==> config.mk <==
export PLATFORM = asap7
export DESIGN_NAME = spi_reg_ctrl_flat
export DESIGN_NICKNAME = d
export VERILOG_FILES = /design/src/rtl/spi_reg_ctrl_pkg.sv /design/src/rtl/spi_reg_ctrl_if.sv /design/src/rtl/spi_reg_ctrl_bank.sv /design/src/rtl/spi_reg_ctrl.sv /design/src/flat_wrapper.sv
export SDC_FILE = /design/constraint.sdc
export NUM_CORES = 1
export LEC_CHECK = 0
export BUFFER_PORTS_ARGS = -buffer_cell BUFx2_ASAP7_75t_R
export CAP_MARGIN = 5
export CORE_ASPECT_RATIO = 1.4
export CORE_UTILIZATION = 50
export CORNER = BC
export CTS_CLUSTER_SIZE = 40
export DETAILED_ROUTE_END_ITERATION = 8
export GPL_ROUTABILITY_DRIVEN = 0
export PLACE_DENSITY = 0.74
export SLEW_MARGIN = 20
export SYNTH_ARGS = -nofsm -noshare
export SYNTH_HDL_FRONTEND = slang
export SYNTH_SLANG_ARGS = --single-unit
==> constraint.sdc <==
# times in ps, capacitances in fF
create_clock -name clk -period 505 [get_ports clk]
set_clock_uncertainty 15 [all_clocks]
set_input_delay 50.5 -clock clk [delete_from_list [all_inputs] [get_ports clk]]
set_output_delay 50.5 -clock clk [all_outputs]
set_load 2 [all_outputs]
==> src/rtl/spi_reg_ctrl_pkg.sv <==
// Shared types and constants for the SPI register-bank controller.
// Frame layout: {W, addr[6:0], data[7:0]}, MSB first.
package spi_reg_pkg;

    localparam logic [1:0] IDLE   = 2'd0;
    localparam logic [1:0] DECODE = 2'd1;
    localparam logic [1:0] EXEC   = 2'd2;
    localparam logic [1:0] RESP   = 2'd3;

    localparam int W_BIT    = 15;
    localparam int ADDR_MSB = 14;
    localparam int ADDR_LSB = 8;

    localparam logic [7:0] CLEAR_KEY = 8'hA5;
    localparam logic [6:0] RO_LAST   = 7'd1;

    typedef struct packed {
        logic       w;
        logic [6:0] addr;
        logic [7:0] data;
    } cmd_t;

    typedef struct packed {
        logic       err;
        logic       w;
        logic       bad;
        logic [4:0] cnt;
        logic [7:0] rdata;
    } resp_t;

    function automatic cmd_t split_frame(
        input logic [15:0] f
    );
        cmd_t c;
        c.w    = f[W_BIT];
        c.addr = f[ADDR_MSB:ADDR_LSB];
        c.data = f[ADDR_LSB-1:0];
        return c;
    endfunction

endpackage

==> src/rtl/spi_reg_ctrl_if.sv <==
// Word-level link between the SPI slave engine and the register controller.
// The engine (master modport) presents frames; the controller answers.
interface spi_reg_ctrl_if #(
    parameter int FRAME_W = 16
);

    logic [FRAME_W-1:0] frame_in;
    logic               frame_ready;
    logic [FRAME_W-1:0] frame_out;

    modport master (
        output frame_in,
        output frame_ready,
        input  frame_out
    );

    modport slave (
        input  frame_in,
        input  frame_ready,
        output frame_out
    );

endinterface

==> src/rtl/spi_reg_ctrl_bank.sv <==
// Register array with one write port and a read mux that overlays
// the ID constant at address 0 and live status at address 1.
module spi_reg_bank
    import spi_reg_pkg::*;
#(
    parameter int         NREGS    = 16,
    parameter logic [7:0] ID_VALUE = 8'h5A
) (
    input  logic               clk,
    input  logic               rst_n,
    input  logic               we,
    input  logic [6:0]         waddr,
    input  logic [7:0]         wdata,
    input  logic [6:0]         raddr,
    input  logic [7:0]         hw_status,
    output logic [7:0]         rdata,
    output logic [NREGS*8-1:0] regs_flat
);

    localparam int AW = (NREGS > 1) ? $clog2(NREGS) : 1;
    localparam logic [7:0] NREGS_B = 8'(NREGS);

    logic [7:0] mem [NREGS];
    logic       w_ok;
    logic       r_ok;

    // Slots 0 and 1 are overlaid on read, so their storage never changes.
    assign w_ok = we
               && (waddr > RO_LAST)
               && ({1'b0, waddr} < NREGS_B);

    assign r_ok = (raddr > RO_LAST)
               && ({1'b0, raddr} < NREGS_B);

    always_ff @(posedge clk or negedge rst_n) begin
        if (!rst_n) begin
            for (int k = 0; k < NREGS; k++) begin
                mem[k] <= '0;
            end
        end else if (w_ok) begin
            mem[waddr[AW-1:0]] <= wdata;
        end
    end

    always_comb begin
        rdata = 8'hFF;
        unique case (1'b1)
            (raddr == 7'd0):    rdata = ID_VALUE;
            (raddr == RO_LAST): rdata = hw_status;
            r_ok:               rdata = mem[raddr[AW-1:0]];
            default:            rdata = 8'hFF;
        endcase
    end

    for (genvar k = 0; k < NREGS; k++) begin : g_flat
        assign regs_flat[8*k +: 8] = mem[k];
    end

endmodule

==> src/rtl/spi_reg_ctrl.sv <==
// Turns each SPI frame into a register read/write and stages the
// response word {err, W, bad, frame_cnt, rdata} for the next frame.
module spi_reg_ctrl
    import spi_reg_pkg::*;
#(
    parameter int         FRAME_W  = 16,
    parameter int         NREGS    = 16,
    parameter logic [7:0] ID_VALUE = 8'h5A
) (
    input  logic               clk,
    input  logic               rst_n,
    spi_reg_ctrl_if.slave      bus,
    input  logic [7:0]         hw_status,
    output logic [NREGS*8-1:0] regs_flat,
    output logic               wr_stb,
    output logic [6:0]         wr_addr,
    output logic [7:0]         wr_data,
    output logic               busy
);

    localparam logic [7:0] NREGS_B = 8'(NREGS);

    logic [1:0]         state;
    logic               rdy_q;
    cmd_t               cmd_q;
    logic               bad_q;
    logic               err_q;
    logic [4:0]         cnt_q;
    logic [7:0]         rdata_q;
    logic [FRAME_W-1:0] fo_q;

    logic       rise;
    logic       is_key;
    logic       bad_c;
    logic       bank_we;
    logic [7:0] bank_rdata;
    logic [4:0] cnt_nxt;
    resp_t      resp;

    assign rise = bus.frame_ready & ~rdy_q;

    // The clear key is the one legal write into the read-only window.
    assign is_key = cmd_q.w
                 && (cmd_q.addr == 7'd0)
                 && (cmd_q.data == CLEAR_KEY);

    assign bad_c = ({1'b0, cmd_q.addr} >= NREGS_B)
                || (cmd_q.w
                    && (cmd_q.addr <= RO_LAST)
                    && !is_key);

    assign bank_we = (state == EXEC)
                  && cmd_q.w
                  && !bad_q
                  && !is_key;

    assign cnt_nxt = cnt_q + 5'd1;

    always_comb begin
        resp.err   = err_q;
        resp.w     = cmd_q.w;
        resp.bad   = bad_q;
        resp.cnt   = cnt_nxt;
        resp.rdata = rdata_q;
    end

    assign bus.frame_out = fo_q;
    assign busy          = (state != IDLE);

    spi_reg_bank #(
        .NREGS    (NREGS),
        .ID_VALUE (ID_VALUE)
    ) u_bank (
        .clk       (clk),
        .rst_n     (rst_n),
        .we        (bank_we),
        .waddr     (cmd_q.addr),
        .wdata     (cmd_q.data),
        .raddr     (cmd_q.addr),
        .hw_status (hw_status),
        .rdata     (bank_rdata),
        .regs_flat (regs_flat)
    );

    always_ff @(posedge clk or negedge rst_n) begin
        if (!rst_n) begin
            state   <= IDLE;
            rdy_q   <= 1'b1;
            cmd_q   <= '0;
            bad_q   <= 1'b0;
            err_q   <= 1'b0;
            cnt_q   <= '0;
            rdata_q <= '0;
            fo_q    <= '0;
            wr_stb  <= 1'b0;
            wr_addr <= '0;
            wr_data <= '0;
        end else begin
            rdy_q  <= bus.frame_ready;
            wr_stb <= 1'b0;
            unique case (state)
                IDLE: begin
                    if (rise) begin
                        cmd_q <= split_frame(
                            bus.frame_in[15:0]);
                        state <= DECODE;
                    end
                end
                DECODE: begin
                    bad_q <= bad_c;
                    state <= EXEC;
                end
                EXEC: begin
                    state <= RESP;
                    if (bad_q) begin
                        err_q   <= 1'b1;
                        rdata_q <= 8'hFF;
                    end else if (cmd_q.w) begin
                        wr_stb  <= 1'b1;
                        wr_addr <= cmd_q.addr;
                        wr_data <= cmd_q.data;
                        rdata_q <= cmd_q.data;
                        if (is_key) begin
                            err_q <= 1'b0;
                            cnt_q <= '0;
                        end
                    end else begin
                        rdata_q <= bank_rdata;
                    end
                end
                RESP: begin
                    fo_q  <= FRAME_W'(resp);
                    cnt_q <= cnt_nxt;
                    state <= IDLE;
                end
                default: state <= IDLE;
            endcase
        end
    end

endmodule
==> src/flat_wrapper.sv <==
// flat-port wrapper written by rule: the top's interface ports become plain ports
module spi_reg_ctrl_flat import spi_reg_pkg::*;
#(
    parameter int         FRAME_W  = 16,
    parameter int         NREGS    = 16,
    parameter logic [7:0] ID_VALUE = 8'h5A
)
  (clk, rst_n, hw_status, regs_flat, wr_stb, wr_addr, wr_data, busy, bus_frame_in, bus_frame_ready, bus_frame_out);
  spi_reg_ctrl_if #(.FRAME_W(FRAME_W)) bus_i ();
  input  logic clk;
  input  logic rst_n;
  input  logic [7:0] hw_status;
  output logic [NREGS*8-1:0] regs_flat;
  output logic wr_stb;
  output logic [6:0] wr_addr;
  output logic [7:0] wr_data;
  output logic busy;
  input wire logic [$bits(bus_i.frame_in)-1:0] bus_frame_in;
  input wire logic [$bits(bus_i.frame_ready)-1:0] bus_frame_ready;
  output wire logic [$bits(bus_i.frame_out)-1:0] bus_frame_out;
  assign bus_i.frame_in = bus_frame_in;
  assign bus_i.frame_ready = bus_frame_ready;
  assign bus_frame_out = bus_i.frame_out;
  spi_reg_ctrl #(.FRAME_W(FRAME_W), .NREGS(NREGS), .ID_VALUE(ID_VALUE)) u_core (.clk(clk), .rst_n(rst_n), .bus(bus_i), .hw_status(hw_status), .regs_flat(regs_flat), .wr_stb(wr_stb), .wr_addr(wr_addr), .wr_data(wr_data), .busy(busy));
endmodule
==> asap7_excerpts/config.mk <==
# Excerpt of asap7/config.mk
# A value set with ?= is a default, which the design's own settings replace.
export DONT_USE_CELLS          = *x1p*_ASAP7* *xp*_ASAP7*
export DONT_USE_CELLS          += SDF* ICG*
export IO_PLACER_H             ?= M4
export IO_PLACER_V             ?= M5
export MIN_ROUTING_LAYER       ?= M2
export MIN_CLK_ROUTING_LAYER   ?= M4
export MAX_ROUTING_LAYER       ?= M7
==> asap7_excerpts/tech.lef <==
# Excerpt of asap7/lef/asap7_tech_1x_201209.lef
LAYER M2
  TYPE ROUTING ;
  DIRECTION HORIZONTAL ;
  WIDTH 0.018 ;
  PITCH 0.045 0.036 ;
END M2
LAYER M3
  TYPE ROUTING ;
  DIRECTION VERTICAL ;
  PITCH 0.036 ;
  WIDTH 0.018 ;
END M3
LAYER M4
  TYPE ROUTING ;
  DIRECTION HORIZONTAL ;
  PITCH 0.048 ;
  WIDTH 0.024 ;
END M4
LAYER M5
  TYPE ROUTING ;
  DIRECTION VERTICAL ;
  PITCH 0.048 ;
  WIDTH 0.024 ;
END M5
LAYER M6
  TYPE ROUTING ;
  DIRECTION HORIZONTAL ;
  PITCH 0.064 ;
  WIDTH 0.032 ;
END M6
LAYER M7
  TYPE ROUTING ;
  DIRECTION VERTICAL ;
  PITCH 0.064 ;
  WIDTH 0.032 ;
  TYPE ROUTING ;
  DIRECTION VERTICAL ;
END M7
# Excerpt of asap7/lef/asap7sc7p5t_28_R_1x_220121a.lef
SITE asap7sc7p5t
  CLASS CORE ;
  SIZE 0.054 BY 0.270 ;
END asap7sc7p5t
==> asap7_excerpts/setRC.tcl <==
# Excerpt of asap7/setRC.tcl
# kohm/um and fF/um, for estimates until the routed wires are extracted.
set_layer_rc -layer M2 -resistance 4.62311E-02 -capacitance 1.84542E-01
set_layer_rc -layer M3 -resistance 3.63251E-02 -capacitance 1.53955E-01
set_layer_rc -layer M4 -resistance 2.03083E-02 -capacitance 1.89434E-01
set_layer_rc -layer M5 -resistance 1.93005E-02 -capacitance 1.71593E-01
set_layer_rc -layer M6 -resistance 1.18619E-02 -capacitance 1.76146E-01
set_layer_rc -layer M7 -resistance 1.25311E-02 -capacitance 1.47030E-01
set_wire_rc -signal -resistance 3.23151E-02 -capacitance 1.73323E-01
set_wire_rc -clock -resistance 5.13971E-02 -capacitance 1.44549E-01
==> asap7_excerpts/cells.lib <==
/* Parts of the Liberty data used for synthesis and timing (excerpt, values as in the source). It
   holds, for a selection of cell families, the type with the most instances after synthesis (run
   1). Some cells of the worst setup path after synthesis (run 1) are included. Delay tables are
   given for some arcs of that path, cut to the rows and columns near its slews and loads. Where
   several tables fit an arc's edges, the slowest sets its delay; tables that set no delay on this
   path are left out. All files have the units and conditions of the first. Other cells, attributes
   and tables are omitted. */
/* asap7/lib/NLDM/asap7sc7p5t_INVBUF_RVT_FF_nldm_220122.lib.gz */
library (asap7sc7p5t_INVBUF_RVT_FF_nldm_211120) {
  delay_model : table_lookup;
  capacitive_load_unit (1,ff);
  leakage_power_unit : "1pW";
  time_unit : "1ps";
  voltage_unit : "1V";
  input_threshold_pct_fall : 50;
  input_threshold_pct_rise : 50;
  nom_temperature : 0;
  nom_voltage : 0.77;
  output_threshold_pct_fall : 50;
  output_threshold_pct_rise : 50;
  slew_lower_threshold_pct_fall : 10;
  slew_lower_threshold_pct_rise : 10;
  slew_upper_threshold_pct_fall : 90;
  slew_upper_threshold_pct_rise : 90;
  operating_conditions (PVT_0P77V_0C) {
    process : 1;
    temperature : 0;
    voltage : 0.77;
  }
  lu_table_template (delay_template_7x7_x1) {
    variable_1 : input_net_transition;
    variable_2 : total_output_net_capacitance;
  }
  cell (INVx1_ASAP7_75t_R) {
    area : 0.04374;
    leakage_power () {
      value : 32.6162;
    }
    pin (Y) {
      direction : output;
      function : "!A";
      max_capacitance : 46.08;
    }
    pin (A) {
      direction : input;
      capacitance : 0.683716;
    }
  }
  cell (INVx3_ASAP7_75t_R) {
    area : 0.0729;
    pin (Y) {
      direction : output;
      function : "!A";
      max_capacitance : 92.16;
      timing () {
        related_pin : "A";
        timing_sense : negative_unate;
        timing_type : combinational;
        cell_fall (delay_template_7x7_x1) {
          index_1 ("20, 40");
          index_2 ("2.88, 5.76, 11.52");
          values ( \
            "8.23703, 11.5694, 16.7122", \
            "10.3766, 14.8628, 21.7159" \
          );
        }
      }
    }
    pin (A) {
      direction : input;
      capacitance : 1.95945;
    }
  }
}
/* asap7/lib/NLDM/asap7sc7p5t_OA_RVT_FF_nldm_211120.lib.gz */
library (asap7sc7p5t_OA_RVT_FF_nldm_211120) {
  lu_table_template (delay_template_7x7_x1) {
    variable_1 : input_net_transition;
    variable_2 : total_output_net_capacitance;
  }
  cell (OA21x2_ASAP7_75t_R) {
    area : 0.10206;
    pin (Y) {
      direction : output;
      function : "(A1 * B) + (A2 * B)";
      max_capacitance : 92.16;
      timing () {
        related_pin : "B";
        timing_sense : positive_unate;
        timing_type : combinational;
        when : "(A1 * !A2)";
        cell_rise (delay_template_7x7_x1) {
          index_1 ("10, 20");
          index_2 ("1.44, 2.88");
          values ( \
            "17.1387, 19.688", \
            "18.9316, 21.4773" \
          );
        }
      }
    }
    pin (A1) {
      direction : input;
      capacitance : 0.618357;
    }
    pin (A2) {
      direction : input;
      capacitance : 0.64849;
    }
    pin (B) {
      direction : input;
      capacitance : 0.636321;
    }
  }
}
/* asap7/lib/NLDM/asap7sc7p5t_SIMPLE_RVT_FF_nldm_211120.lib.gz */
library (asap7sc7p5t_SIMPLE_RVT_FF_nldm_250407) {
  lu_table_template (delay_template_7x7) {
    variable_1 : input_net_transition;
    variable_2 : total_output_net_capacitance;
  }
  cell (AND2x2_ASAP7_75t_R) {
    area : 0.08748;
    pin (Y) {
      direction : output;
      function : "(A * B)";
      max_capacitance : 92.16;
      timing () {
        related_pin : "A";
        timing_sense : positive_unate;
        timing_type : combinational;
        cell_fall (delay_template_7x7) {
          index_1 ("10, 20, 40");
          index_2 ("2.88, 5.76");
          values ( \
            "18.7461, 22.5859", \
            "22.0731, 25.917", \
            "27.4386, 31.3662" \
          );
        }
      }
    }
    pin (A) {
      direction : input;
      capacitance : 0.565527;
    }
    pin (B) {
      direction : input;
      capacitance : 0.577011;
    }
  }
  cell (NAND2x1_ASAP7_75t_R) {
    area : 0.08748;
    cell_leakage_power : 73.0228;
    leakage_power () {
      value : 73.0228;
    }
    pin (Y) {
      direction : output;
      function : "(!A) + (!B)";
      max_capacitance : 46.08;
      timing () {
        related_pin : "B";
        timing_sense : negative_unate;
        timing_type : combinational;
        cell_rise (delay_template_7x7) {
          index_1 ("5, 10, 20");
          index_2 ("0.72, 1.44");
          values ( \
            "6.22961, 8.31209", \
            "7.80387, 9.91639", \
            "10.0462, 12.84" \
          );
        }
      }
    }
    pin (A) {
      direction : input;
      capacitance : 1.07898;
    }
    pin (B) {
      direction : input;
      capacitance : 1.08055;
    }
  }
}
/* asap7/lib/NLDM/asap7sc7p5t_SEQ_RVT_FF_nldm_220123.lib */
library (asap7sc7p5t_SEQ_RVT_FF_nldm_220123) {
  lu_table_template (delay_template_7x7) {
    variable_1 : input_net_transition;
    variable_2 : total_output_net_capacitance;
  }
  cell (DFFASRHQNx1_ASAP7_75t_R) {
    area : 0.37908;
    leakage_power () {
      value : 190.671;
    }
    pin (QN) {
      direction : output;
      function : "IQN";
      max_capacitance : 46.08;
      timing () {
        related_pin : "CLK";
        timing_sense : non_unate;
        timing_type : rising_edge;
        cell_rise (delay_template_7x7) {
          index_1 ("5, 10");
          index_2 ("2.88, 5.76, 11.52");
          values ( \
            "46.3054, 55.9834, 72.4464", \
            "47.8334, 57.5094, 74.0094" \
          );
        }
      }
    }
    pin (CLK) {
      direction : input;
      capacitance : 0.503152;
    }
    pin (D) {
      direction : input;
      capacitance : 0.623429;
    }
    pin (RESETN) {
      direction : input;
      capacitance : 0.802909;
    }
    pin (SETN) {
      direction : input;
      capacitance : 1.16446;
    }
    ff (IQN,IQNN) {
      clear : "!SETN";
      clocked_on : "CLK";
      next_state : "!D";
      preset : "!RESETN";
    }
  }
}
======== Use of the excerpt's cells after synthesis (run 1) ========
cells by type
  cell              number  area (µm²)
  DFFASRHQNx1       178     67.476
  NAND2x1           167     14.609
  INVx1             155     6.780
  OA21x2            134     13.676
  AND2x2            26      2.274
  INVx3             1       0.073
  other types (25)  329     31.609
  total             990     136.498

======== Worst setup path after synthesis (run 1), arc by arc ========
Ideal clock, no wire load.
start of the path
  path kind ............................... register to register
  clock arrival at the launching flip-flop .. 0.0 ps
arc by arc
  cell         pins       transitions   slew at the input (ps)  fanout  load (fF)  cell delay (ps)  arrival at the output (ps)
  DFFASRHQNx1  CLK to QN  rise to rise  0.0                     5       3.98       48.5             48.5
  INVx1        A to Y     rise to fall  33.7                    3       1.86       13.7             62.1
  AND2x2       A to Y     fall to fall  16.8                    5       4.57       23.3             85.4
  NAND2x2      A to Y     fall to rise  15.2                    5       6.31       17.8             103.3
  INVx3        A to Y     rise to fall  25.1                    5       3.15       9.1              112.4
  AND4x1       C to Y     fall to fall  11.0                    3       2.46       18.0             130.4
  BUFx6f       A to Y     fall to fall  14.8                    10      7.26       17.2             147.5
  AND2x4       A to Y     fall to fall  9.7                     7       7.81       19.5             167.0
  BUFx6f       A to Y     fall to fall  13.1                    10      7.35       16.7             183.7
  NAND2x1      B to Y     fall to rise  9.8                     1       0.64       7.5              191.2
  OA21x2       B to Y     rise to rise  14.2                    1       0.62       16.4             207.6
end of the path
  arrival ................................. 207.6 ps
  required time ........................... 475.3 ps
  slack ................................... 267.7 ps

==> metrics.txt, run 1 <==
first-pass GRT wire length 5060 um; WP buf/inv 1; Post-Route WL 3400 um; max cap viols 0; reg2reg start u_core.cmd_q[9]$_DFFE_PN0P_; TritonCTS clock tree built; CP Class reg -> reg; flops & latches, synth 178; Pre-Repair DR Iteration Count 4; root buffer cell BUFx4; fmax 3110 MHz; Yosys warnings 1; Worst-Margin Slew 209 ps; CP max-delay cell DFFASRHQNx1; final non-filler cell area 165 sq um; CP max stage delay 49 ps; initial core utilization 0.504; placed cells 1426; DP Worst Slack 196 ps; crit share post-route 0.636; CP required 540 ps; Fin. Hold Viols 0; synth cell count leaders DFFASRHQNx1 (178), NAND2x1 (167), INVx1 (155), OA21x2 (134), AO21x1 (73); Die Y 21.6 um; final setup violation count 0; ys flop type DFFASRHQNx1; fin crit period 321 ps; # diodes 0; TritonCTS buffer count 17; Mapped Area 136 sq um; top-area cell type share of the netlist area 0.494; final setup margin 184 ps; clock transition at the registers of the reported paths 15 ps; die width 16.0 um; cell taking the most area after synthesis DFFASRHQNx1; vias per std cell 6.75; Rel. slew slack 0.348; setup TNS 0 ps; VDD IR max 5070 uV; antenna-violating nets left 0; startpoint class of the critical path flop; DIE AREA 344 sq um; CP cell instances BUFx6f -> AOI21x1 -> AND4x1 -> AND2x2 -> NAND2x1 -> OA21x2; number of library cell types mapped by synthesis 31; Avg WL per Cell 2.26 um; outcome complete, no violations; worst skew pair latency 65 ps; Post-Syn Area per Cell 0.138 sq um; count leader, synth DFFASRHQNx1; Area Overhead vs Synth 21.2%; DR iter-0 viols 201; port bufs 171; Resize count post-CTS 0; Area contributors post-synth DFFASRHQNx1 (49%), NAND2x1 (11%), OA21x2 (10%); # H-tree levels 4; CTS Sinks 178; Slew Limit Fails 0; Non-Filler Instances 1503; I/O Pins 188; PD cells 13100 nW/um^2; worst reg2reg setup slack 184 ps; RSZ-0062 raised after global routing no; FF-to-FF path depth 6; vias in the first global route 9136; layout net count 1373; ys async rst share 1.00; core area 271 sq um; sequential area share after synthesis 0.494; Arr. time, crit path 356 ps; # rows 72; Total GRT Usage 0.119; Post-Syn Instances 990; leakage 90.4 nW; largest net degree at the start of global routing 81; share of layout cells above drive strength 1 0.349; Detailed Place HPWL 2480 um; Hold Crit Class in -> async; routed vias 10100; Clock Path Buffers 2; crit path max fanout 80; postcts setup bufs 0; crit-path leading delay family simple AND/OR/NAND/NOR gates; total grt overflow 0; Crit. End Element flop; Reg-to-Reg End u_core.u_bank.regs_flat[87]$_DFFE_PN0P_; Post-DP Area 156 sq um; DRC Markers 0
-- kinds of logic (layout without fill, tap and decap cells) --
kind of cell / after synthesis / after routing / share of synthesized area
AO/OA/AOI/OAI: 293 / 293 / 0.222
XOR/XNOR: 3 / 3 / 0.00352
buffers and inverters: 234 / 411 / 0.0949
flip-flops: 178 / 178 / 0.494
other: 2 / 194 / 0.000641
AND/OR/NAND/NOR: 280 / 280 / 0.185
-- how the worst max path moves through the flow --
stage,endpoint,startpoint,cells after the start
4_1_cts,u_core.u_bank.regs_flat[19]$_DFFE_PN0P_,u_core.state[1]$_DFFE_PN0P_,7
6_report,u_core.u_bank.regs_flat[87]$_DFFE_PN0P_,u_core.cmd_q[9]$_DFFE_PN0P_,6
2_1_floorplan,u_core.u_bank.regs_flat[54]$_DFFE_PN0P_,u_core.cmd_q[15]$_DFFE_PN0P_,10
3_5_place_dp,u_core.u_bank.regs_flat[19]$_DFFE_PN0P_,u_core.state[1]$_DFFE_PN0P_,7
3_3_place_gp,u_core.u_bank.regs_flat[19]$_DFFE_PN0P_,u_core.state[1]$_DFFE_PN0P_,7
5_1_grt,u_core.u_bank.regs_flat[21]$_DFFE_PN0P_,u_core.state[1]$_DFFE_PN0P_,7
-- stage by stage --
stage          total power, mW  hold slack [ps]   util
6_report                  2.17             5.94  0.611
5_1_grt                   2.24             4.68  0.611
4_1_cts                   2.17             2.68  0.611
3_5_place_dp              1.71             23.4  0.577
3_3_place_gp              1.70             23.2  0.577
2_1_floorplan             1.51             9.71      -
-- worst min-delay path: cells and delay by family --
family | cells | cell delay, ps
buffers and inverters | 3 | 57
-- routing by layer --
| metal | part of all wire | GRT usage | vias up | wire [um] |
|---|---|---|---|---|
| M2 | 0.32 | 0.248 | 5607 | 1090 |
| M1 | - | - | 3666 | - |
| M3 | 0.53 | 0.263 | 735 | 1800 |
| M5 | 0.049 | 0.0409 | 0 | 166 |
| M4 | 0.10 | 0.0287 | 132 | 339 |
| M6 | 0 | 0 | 0 | 0 |
| M7 | 0 | 0 | - | 0 |
-- power by group --
part	total [mW]	switching, mW	internal [mW]
combinational	0.915	0.499	0.415
sequential	0.798	0.199	0.598
clock	0.460	0.230	0.231
-- area by class of cell --
cell class                 instances  area, sq um
fill                            1472          105
sequential                       178         67.5
multi-input combinational        576         56.0
timing repair buffer             221         16.3
tie                              194         8.49
inverter                         158         7.00
tap                              144         4.20
clock buffer                      19         3.78
clock inverter                    13         2.25
-- registers in the layout, summed over array words and instances (netlist names) --
signal                   flops
u_core.err_q                 1
u_core.bad_q                 1
u_core.wr_addr               7
u_core.cmd_q                16
u_core.wr_data               8
u_core.cnt_q                 5
u_core.u_bank.regs_flat    112
u_core.rdata_q               8
u_core.rdy_q                 1
u_core.state                 2
u_core.wr_stb                1
u_core.bus.frame_out        16
-- cells in the final DEF, fill, tap and decap left out, types with 4 or more instances in the layout --
cell and instances:
DFFASRHQNx1 178, OAI21x1 7, OR3x1 9, TIEHIx1 178
OR2x2 4, AND4x1 5, NAND2x1 167, AOI21x1 29
INVx1 155, AND2x2 26, BUFx2 215, OR4x1 5
OA211x2 41, AO32x1 4, AND3x1 17, BUFx10 16
OA21x2 134, NOR2x1 35, TIELOx1 16, AO21x1 73
INVx5 7, AND2x4 6
-- timing repair --
| action | CTS | global route |
|---|---|---|
| hold buffers | 44 | 1 |
| hold endpoints to repair | 58 | 4 |
| setup endpoints to repair | 0 | 0 |
Power figures use the tool's default switching activity.
==> run 2, diff against run 1 <==
PLACE_DENSITY = 0.77   (was 0.74)
clock period = 290 ps   (was 505 ps; I/O delays follow)
==> run 2 against run 1 <==
Net effect:
- sequential share of layout area is 1.1 points lower
- worst hold slack worse by 2.9 ps
- die area did not move
- utilization rose by 1.7 points
- clock power up 67%
- final area grew 2.7%
- first-iteration DRC count grew 35%
- sequential cell count stayed put
- setup slack worse by 150 ps
- wire length rose by 3.2%
==> metrics.txt, run 2 (synthesized netlist as in run 1, its figures left out) <==
# rows 72 (unchanged); Crit. End Element flop; startpoint class of the critical path flop; Slew Limit Fails 0 (unchanged); vias in the first global route 9578 (+4.8%); crit-path leading delay family simple AND/OR/NAND/NOR gates; TritonCTS buffer count 17 (unchanged); Post-Route WL 3510 um (+3.2%); fill count 1448 (-1.6%); CP Class reg -> reg; Die Y 21.6 um (unchanged); area of the multi-input gates 56.0 sq um (unchanged); Post-DP Area 158 sq um (+1.4%); die width 16.0 um (unchanged); sequential cell area 67.5 sq um (unchanged); Area Overhead vs Synth 24.6%; DR iter-0 viols 272 (+35%); I/O Pins 188 (unchanged); # H-tree levels 4 (unchanged); Fin. Hold Viols 0 (unchanged); fmax 3860 MHz (+24%); Arr. time, crit path 293 ps (-64 ps); first-pass GRT wire length 5280 um (+4.3%); largest net degree at the start of global routing 59 (-27%); Switching Fraction 0.418 (-0.00971); Clock Path Buffers 2 (unchanged); worst skew pair latency 66 ps (about the same); CP max stage delay 63 ps (+14 ps); layout net count 1444 (+5.2%); WP buf/inv 1 (unchanged); PD cells 22700 nW/um^2 (+73%); Logic pwr share 0.484 (+0.063); CP required 323 ps (-217 ps); final non-filler cell area 170 sq um (+2.7%); commonest cells after routing, fill and taps aside BUFx2 (263), DFFASRHQNx1 (178), TIEHIx1 (178); CP cell instances AND2x2 -> AOI21x1 -> AND4x1 -> BUFx3 -> AND2x4 -> OA21x2; max reg flops 112 (unchanged); # diodes 0 (unchanged); VDD IR max 7640 uV (+51%); CP max-delay cell DFFASRHQNx1; antenna-violating nets left 0 (unchanged); routed vias 10400 (+2.7%); initial core utilization 0.504 (unchanged); fin crit period 259 ps (-61.9 ps); Seq pwr share 0.317 (-0.050); DRC Markers 0 (unchanged); power share of the clock group 0.199 (-0.013); Sw Pwr 1.61 mW (+74%); clock transition at the registers of the reported paths 15 ps (about the same); TritonCTS clock tree built; Detailed Place HPWL 2560 um (+3.3%); leakage 94.1 nW (+4.0%); crit path max fanout 16 (-80%); Pint 2.25 mW (+81%); Total GRT Usage 0.124 (+0.00525); most common cell after layout, fill and taps aside BUFx2; total grt overflow 0 (unchanged); Avg WL per Cell 2.23 um (-1.4%); core area 271 sq um (unchanged); final core occ 0.628 (+0.0167); final setup violation count 0 (unchanged); max cap viols 0 (unchanged); Worst-Margin Slew 222 ps (+13.6 ps); postcts setup bufs 0 (unchanged); DIE AREA 344 sq um (unchanged); RSZ-0062 raised after global routing no; Hold Crit Class in -> reg; outcome complete, no violations; Hold Slack 3.03 ps (-2.91 ps); setup TNS 0 ps (unchanged); Pre-Repair DR Iteration Count 4 (unchanged); share of layout cells above drive strength 1 0.381 (+0.0319); CTS Sinks 178 (unchanged); Rel. slew slack 0.305 (-0.0427); Resize count post-CTS 0 (unchanged); root buffer cell BUFx4; crit share post-route 0.894 (+0.258); port bufs 171 (unchanged); vias per std cell 6.62 (-1.8%)
## run 2: changes by cell type in the layout (fill, tap and decap cells not counted), sizes merged
cell,change
BUF,+72
CKINVDC,-4
INV,+2
## run 2: stage by stage
step / total power, mW / std cells / setup WS (ps)
4_1_cts: 3.85 / 1571 / 35.5
3_3_place_gp: 3.01 / 1449 / 43.3
5_1_grt: 3.98 / 1573 / 22.9
3_5_place_dp: 3.03 / 1449 / 40.4
2_1_floorplan: 2.63 / 1182 / 52.7
6_report: 3.86 / 1573 / 30.8
## run 2: path summary, 6_finish.rpt
path                                                      start                                 endpoint  slack [ps]  cells past startpoint
max                                u_core.cmd_q[10]$_DFFE_PN0P_  u_core.u_bank.regs_flat[50]$_DFFE_PN0P_          31                      6
min                                                hw_status[6]            u_core.rdata_q[6]$_DFFE_PN0P_           3                      6
max reg2reg                        u_core.cmd_q[10]$_DFFE_PN0P_  u_core.u_bank.regs_flat[50]$_DFFE_PN0P_          31                      6
min reg2reg                u_core.bus.frame_out[10]$_DFFE_PN0P_     u_core.bus.frame_out[10]$_DFFE_PN0P_          23                      1
max in group asynchronous                                 rst_n  u_core.u_bank.regs_flat[19]$_DFFE_PN0P_         152                      5
min in group asynchronous                                 rst_n                   u_core.rdy_q$_DFF_PN1_           8                      5
## run 2: per-layer routing
layer  wire, um  part of all wire  track usage
M6            0                 0            0
M4          422              0.12       0.0360
M2         1030              0.29        0.248
M3         1930              0.55        0.287
M7            0                 0            0
M5          131             0.037       0.0322
## run 2: power by group through the flow
stage                     sequential [mW]  combinational [mW]  clock [mW]
after floorplan                      1.19                1.44           0
after global placement               1.24                1.77           0
after detailed placement             1.24                1.78           0
after CTS                            1.22                1.86       0.771
after global routing                 1.24                1.94       0.796
final                                1.22                1.87       0.769
## run 2: final cells by class
type	instances	area share
Sequential cell	178	0.397
Timing Repair Buffer	292	0.129
Inverter	158	0.0412
Tap cell	144	0.0247
Clock buffer	20	0.0232
Tie cell	194	0.0499
Clock inverter	11	0.00566
Multi-Input combinational cell	576	0.329
## run 2: what timing repair did
action,in CTS,in global routing
hold buffers,91,2
endpoints found under the setup margin,0,0
endpoints found under the hold margin,85,2
## run 2: worst register-to-register path, stage by stage (launching register included)
cell and delay [ps]:
DFFASRHQNx1 63, AND2x2 36, AOI21x1 27, AND4x1 31, BUFx3 23, AND2x4 26
OA21x2 23
==> run 3, diff against run 2 <==
ABC_AREA = 1   (was not set)
PLACE_DENSITY = 0.76   (was 0.77)
==> run 3 against run 2 <==
Net effect:
- power fell by 17%
- clock power increased by 7.5%
- wire length fell by 1.9%
- setup slack got worse by 1.7 ps
- critical path type unchanged
==> metrics.txt, run 3 <==
final core occ 0.618 (-0.0100); Post-Route WL 3450 um (-1.9%); CP Class reg -> reg; PD cells 17600 nW/um^2 (-22%); top-area cell type share of the netlist area 0.454 (-0.0405); layout net count 1534 (+6.2%); VDD IR max 7650 uV (+0.14%); TritonCTS clock tree built; CP required 323 ps (about the same); startpoint class of the critical path flop; Fin. Hold Viols 0 (unchanged); count leader, synth OAI21x1; number of library cell types mapped by synthesis 31 (unchanged); total grt overflow 0 (unchanged); largest family of logic cells by synthesized area simple AND/OR/NAND/NOR gates; Detailed Place HPWL 2570 um (+0.48%); wl on M2 1120 um (+8.3%); Area Overhead vs Synth 22.2%; initial core utilization 0.505 (+0.00144); share of layout cells above drive strength 1 0.255 (-0.126); Die Y 22.4 um (+4.0%); first-pass GRT wire length 5380 um (+1.8%); CP cell instances AND2x6 -> INVx8 -> OA21x2 -> NAND2x2 -> NOR2x2 -> NAND2x2 -> NAND2x1 -> OAI21x1; Hold Crit Class in -> reg; DRC Markers 0 (unchanged); Area contributors post-synth DFFASRHQNx1 (45%), OAI21x1 (15%), NAND2x1 (9.5%); die width 16.6 um (+3.8%); synth cell count leaders OAI21x1 (187), DFFASRHQNx1 (178), INVx1 (173), NAND2x1 (162), NOR2x1 (133); Arr. time, crit path 294 ps (+2 ps); Worst-Margin Slew 155 ps (-67.6 ps); Seq pwr share 0.305 (-0.012); # rows 75 (+4.2%); ys flop type DFFASRHQNx1; Yosys warnings 1 (unchanged); Switching Fraction 0.442 (+0.0246); Avg WL per Cell 2.06 um (-7.6%); largest net degree at the start of global routing 47 (-20%); DR iter-0 viols 219 (-19%); Hold Slack 3.20 ps (+0.177 ps); Resize count post-CTS 0 (unchanged); final non-filler cell area 182 sq um (+6.9%); placed cells 1544 (+6.6%); # diodes 0 (unchanged); crit share post-route 0.900 (+0.00575); ys async rst share 1.00 (unchanged); worst skew pair latency 66 ps (about the same); worst hold start hw_status[3]; vias in the first global route 9957 (+4.0%); sequential area share after synthesis 0.454 (-0.0405); # H-tree levels 4 (unchanged); setup TNS 0 ps (unchanged); vias per std cell 6.35 (-4.2%); M3 wire len 1870 um (-3.0%); DIE AREA 371 sq um (+7.9%); core area 294 sq um (+8.6%); antenna-violating nets left 0 (unchanged); Crit. End Element flop; CTS Sinks 178 (unchanged); post-synthesis adder-cell area fraction 0 (unchanged); fmax 3830 MHz (-0.64%); flops & latches, synth 178 (unchanged); Clock Path Buffers 2 (unchanged); Slew Limit Fails 0 (unchanged); CP dominant cell by count NAND2x2; cell taking the most area after synthesis DFFASRHQNx1; Post-DP Area 169 sq um (+6.9%); routed wl M4 358 um (-15%); final setup violation count 0 (unchanged); most common cell after layout, fill and taps aside BUFx2; fin crit period 261 ps (+1.67 ps); post-synthesis simple-gate area fraction 0.223 (+0.0377); Sw Pwr 1.42 mW (-12%); power share of the clock group 0.258 (+0.059); TritonCTS buffer count 17 (unchanged); I/O Pins 188 (unchanged); Non-Filler Instances 1670 (+6.2%); Logic pwr share 0.437 (-0.047); max cap viols 0 (unchanged); root buffer cell BUFx4; Rel. slew slack 0.517 (+0.211); outcome complete, no violations; routed vias 10600 (+1.7%); final setup margin 29.1 ps (-1.67 ps); XOR/XNOR share of the synthesized area 0 (-0.00352); Compound-Gate Fraction of Synth Area 0.219 (-0.00225); Pint 1.79 mW (-21%); DP Worst Slack 34.7 ps (-5.64 ps); RSZ-0062 raised after global routing no; Mapped Area 149 sq um (+8.9%); commonest cells after routing, fill and taps aside BUFx2 (265), OAI21x1 (187), DFFASRHQNx1 (178), TIEHIx1 (178), INVx1 (172); CP max stage delay 45 ps (-18 ps); Post-Syn Instances 1081 (+9.2%); Post-Syn Area per Cell 0.138 sq um (-0.25%); clock transition at the registers of the reported paths 14 ps (about the same); CP max-delay cell DFFASRHQNx1; crit path max fanout 16 (unchanged); crit path launch u_core.cmd_q[11]$_DFFE_PN0P_; port bufs 171 (unchanged); Total GRT Usage 0.115 (-0.00947); reg2reg start u_core.cmd_q[11]$_DFFE_PN0P_; Overall Power 3.20 mW (-17%); Pre-Repair DR Iteration Count 3 (-1); max reg flops 112 (unchanged); leakage 90.0 nW (-4.3%)
-- run 3: changes by cell type in the layout (fill, tap and decap cells not counted), sizes merged, moves of 8 or more --
cell   before  now
AND2       32    7
AO21       73   46
AOI21      29   41
INV       169  184
NAND2     169  189
NOR2       35  136
OA21      134   18
OA211      41    0
OAI21       7  187
OR3         9    1
-- run 3: worst paths after layout --
check,end,slack [ps],cells past startpoint
max in group asynchronous,u_core.rdy_q$_DFF_PN1_,158,5
worst min-delay path,u_core.rdata_q[3]$_DFFE_PN0P_,3,7
worst max register to register,u_core.u_bank.regs_flat[75]$_DFFE_PN0P_,29,8
min in group asynchronous,u_core.cmd_q[9]$_DFFE_PN0P_,9,5
worst max-delay path,u_core.u_bank.regs_flat[75]$_DFFE_PN0P_,29,8
worst min register to register,u_core.bus.frame_out[9]$_DFFE_PN0P_,23,1
-- run 3: critical path: cells and delay by family, from the launching register on --
kind	cells	cell delay, ps
simple gates	5	121
buf+inv	1	10
flops	1	45
compound gates	2	42
-- run 3: layout make-up --
class / instances / area [sq um]
Sequential cell: 178 / 67.5
Inverter: 177 / 7.90
Multi-Input combinational cell: 647 / 65.7
Fill cell: 1613 / 112
Clock buffer: 24 / 4.67
Clock inverter: 8 / 0.962
Tie cell: 194 / 8.49
Timing Repair Buffer: 292 / 22.1
Tap cell: 150 / 4.37
-- run 3: repair_timing --
action	4_1_cts	5_1_grt
setup buffers	0	0
endpoints found under the hold margin	71	1
hold buffers	93	1
-- run 3: power by group through the flow --
stage,Clock [mW],Combinational (mW),Sequential [mW]
6_report,0.827,1.40,0.977
5_1_grt,0.864,1.46,0.985
4_1_cts,0.832,1.40,0.978
3_5_place_dp,0,1.33,0.993
3_3_place_gp,0,1.32,0.992
2_1_floorplan,0,1.10,0.974
-- run 3: cells by family after synthesis --
logic type / after synthesis
simple gates: 354
compound gates: 293
other cells: 2
buf+inv: 254
flops: 178
-- run 3: layer usage --
layer | track usage | up-vias
M5 | 0.0304 | 2
M2 | 0.245 | 5838
M4 | 0.0292 | 103
M7 | 0 | -
M1 | - | 3975
M3 | 0.254 | 682
M6 | 0 | 0
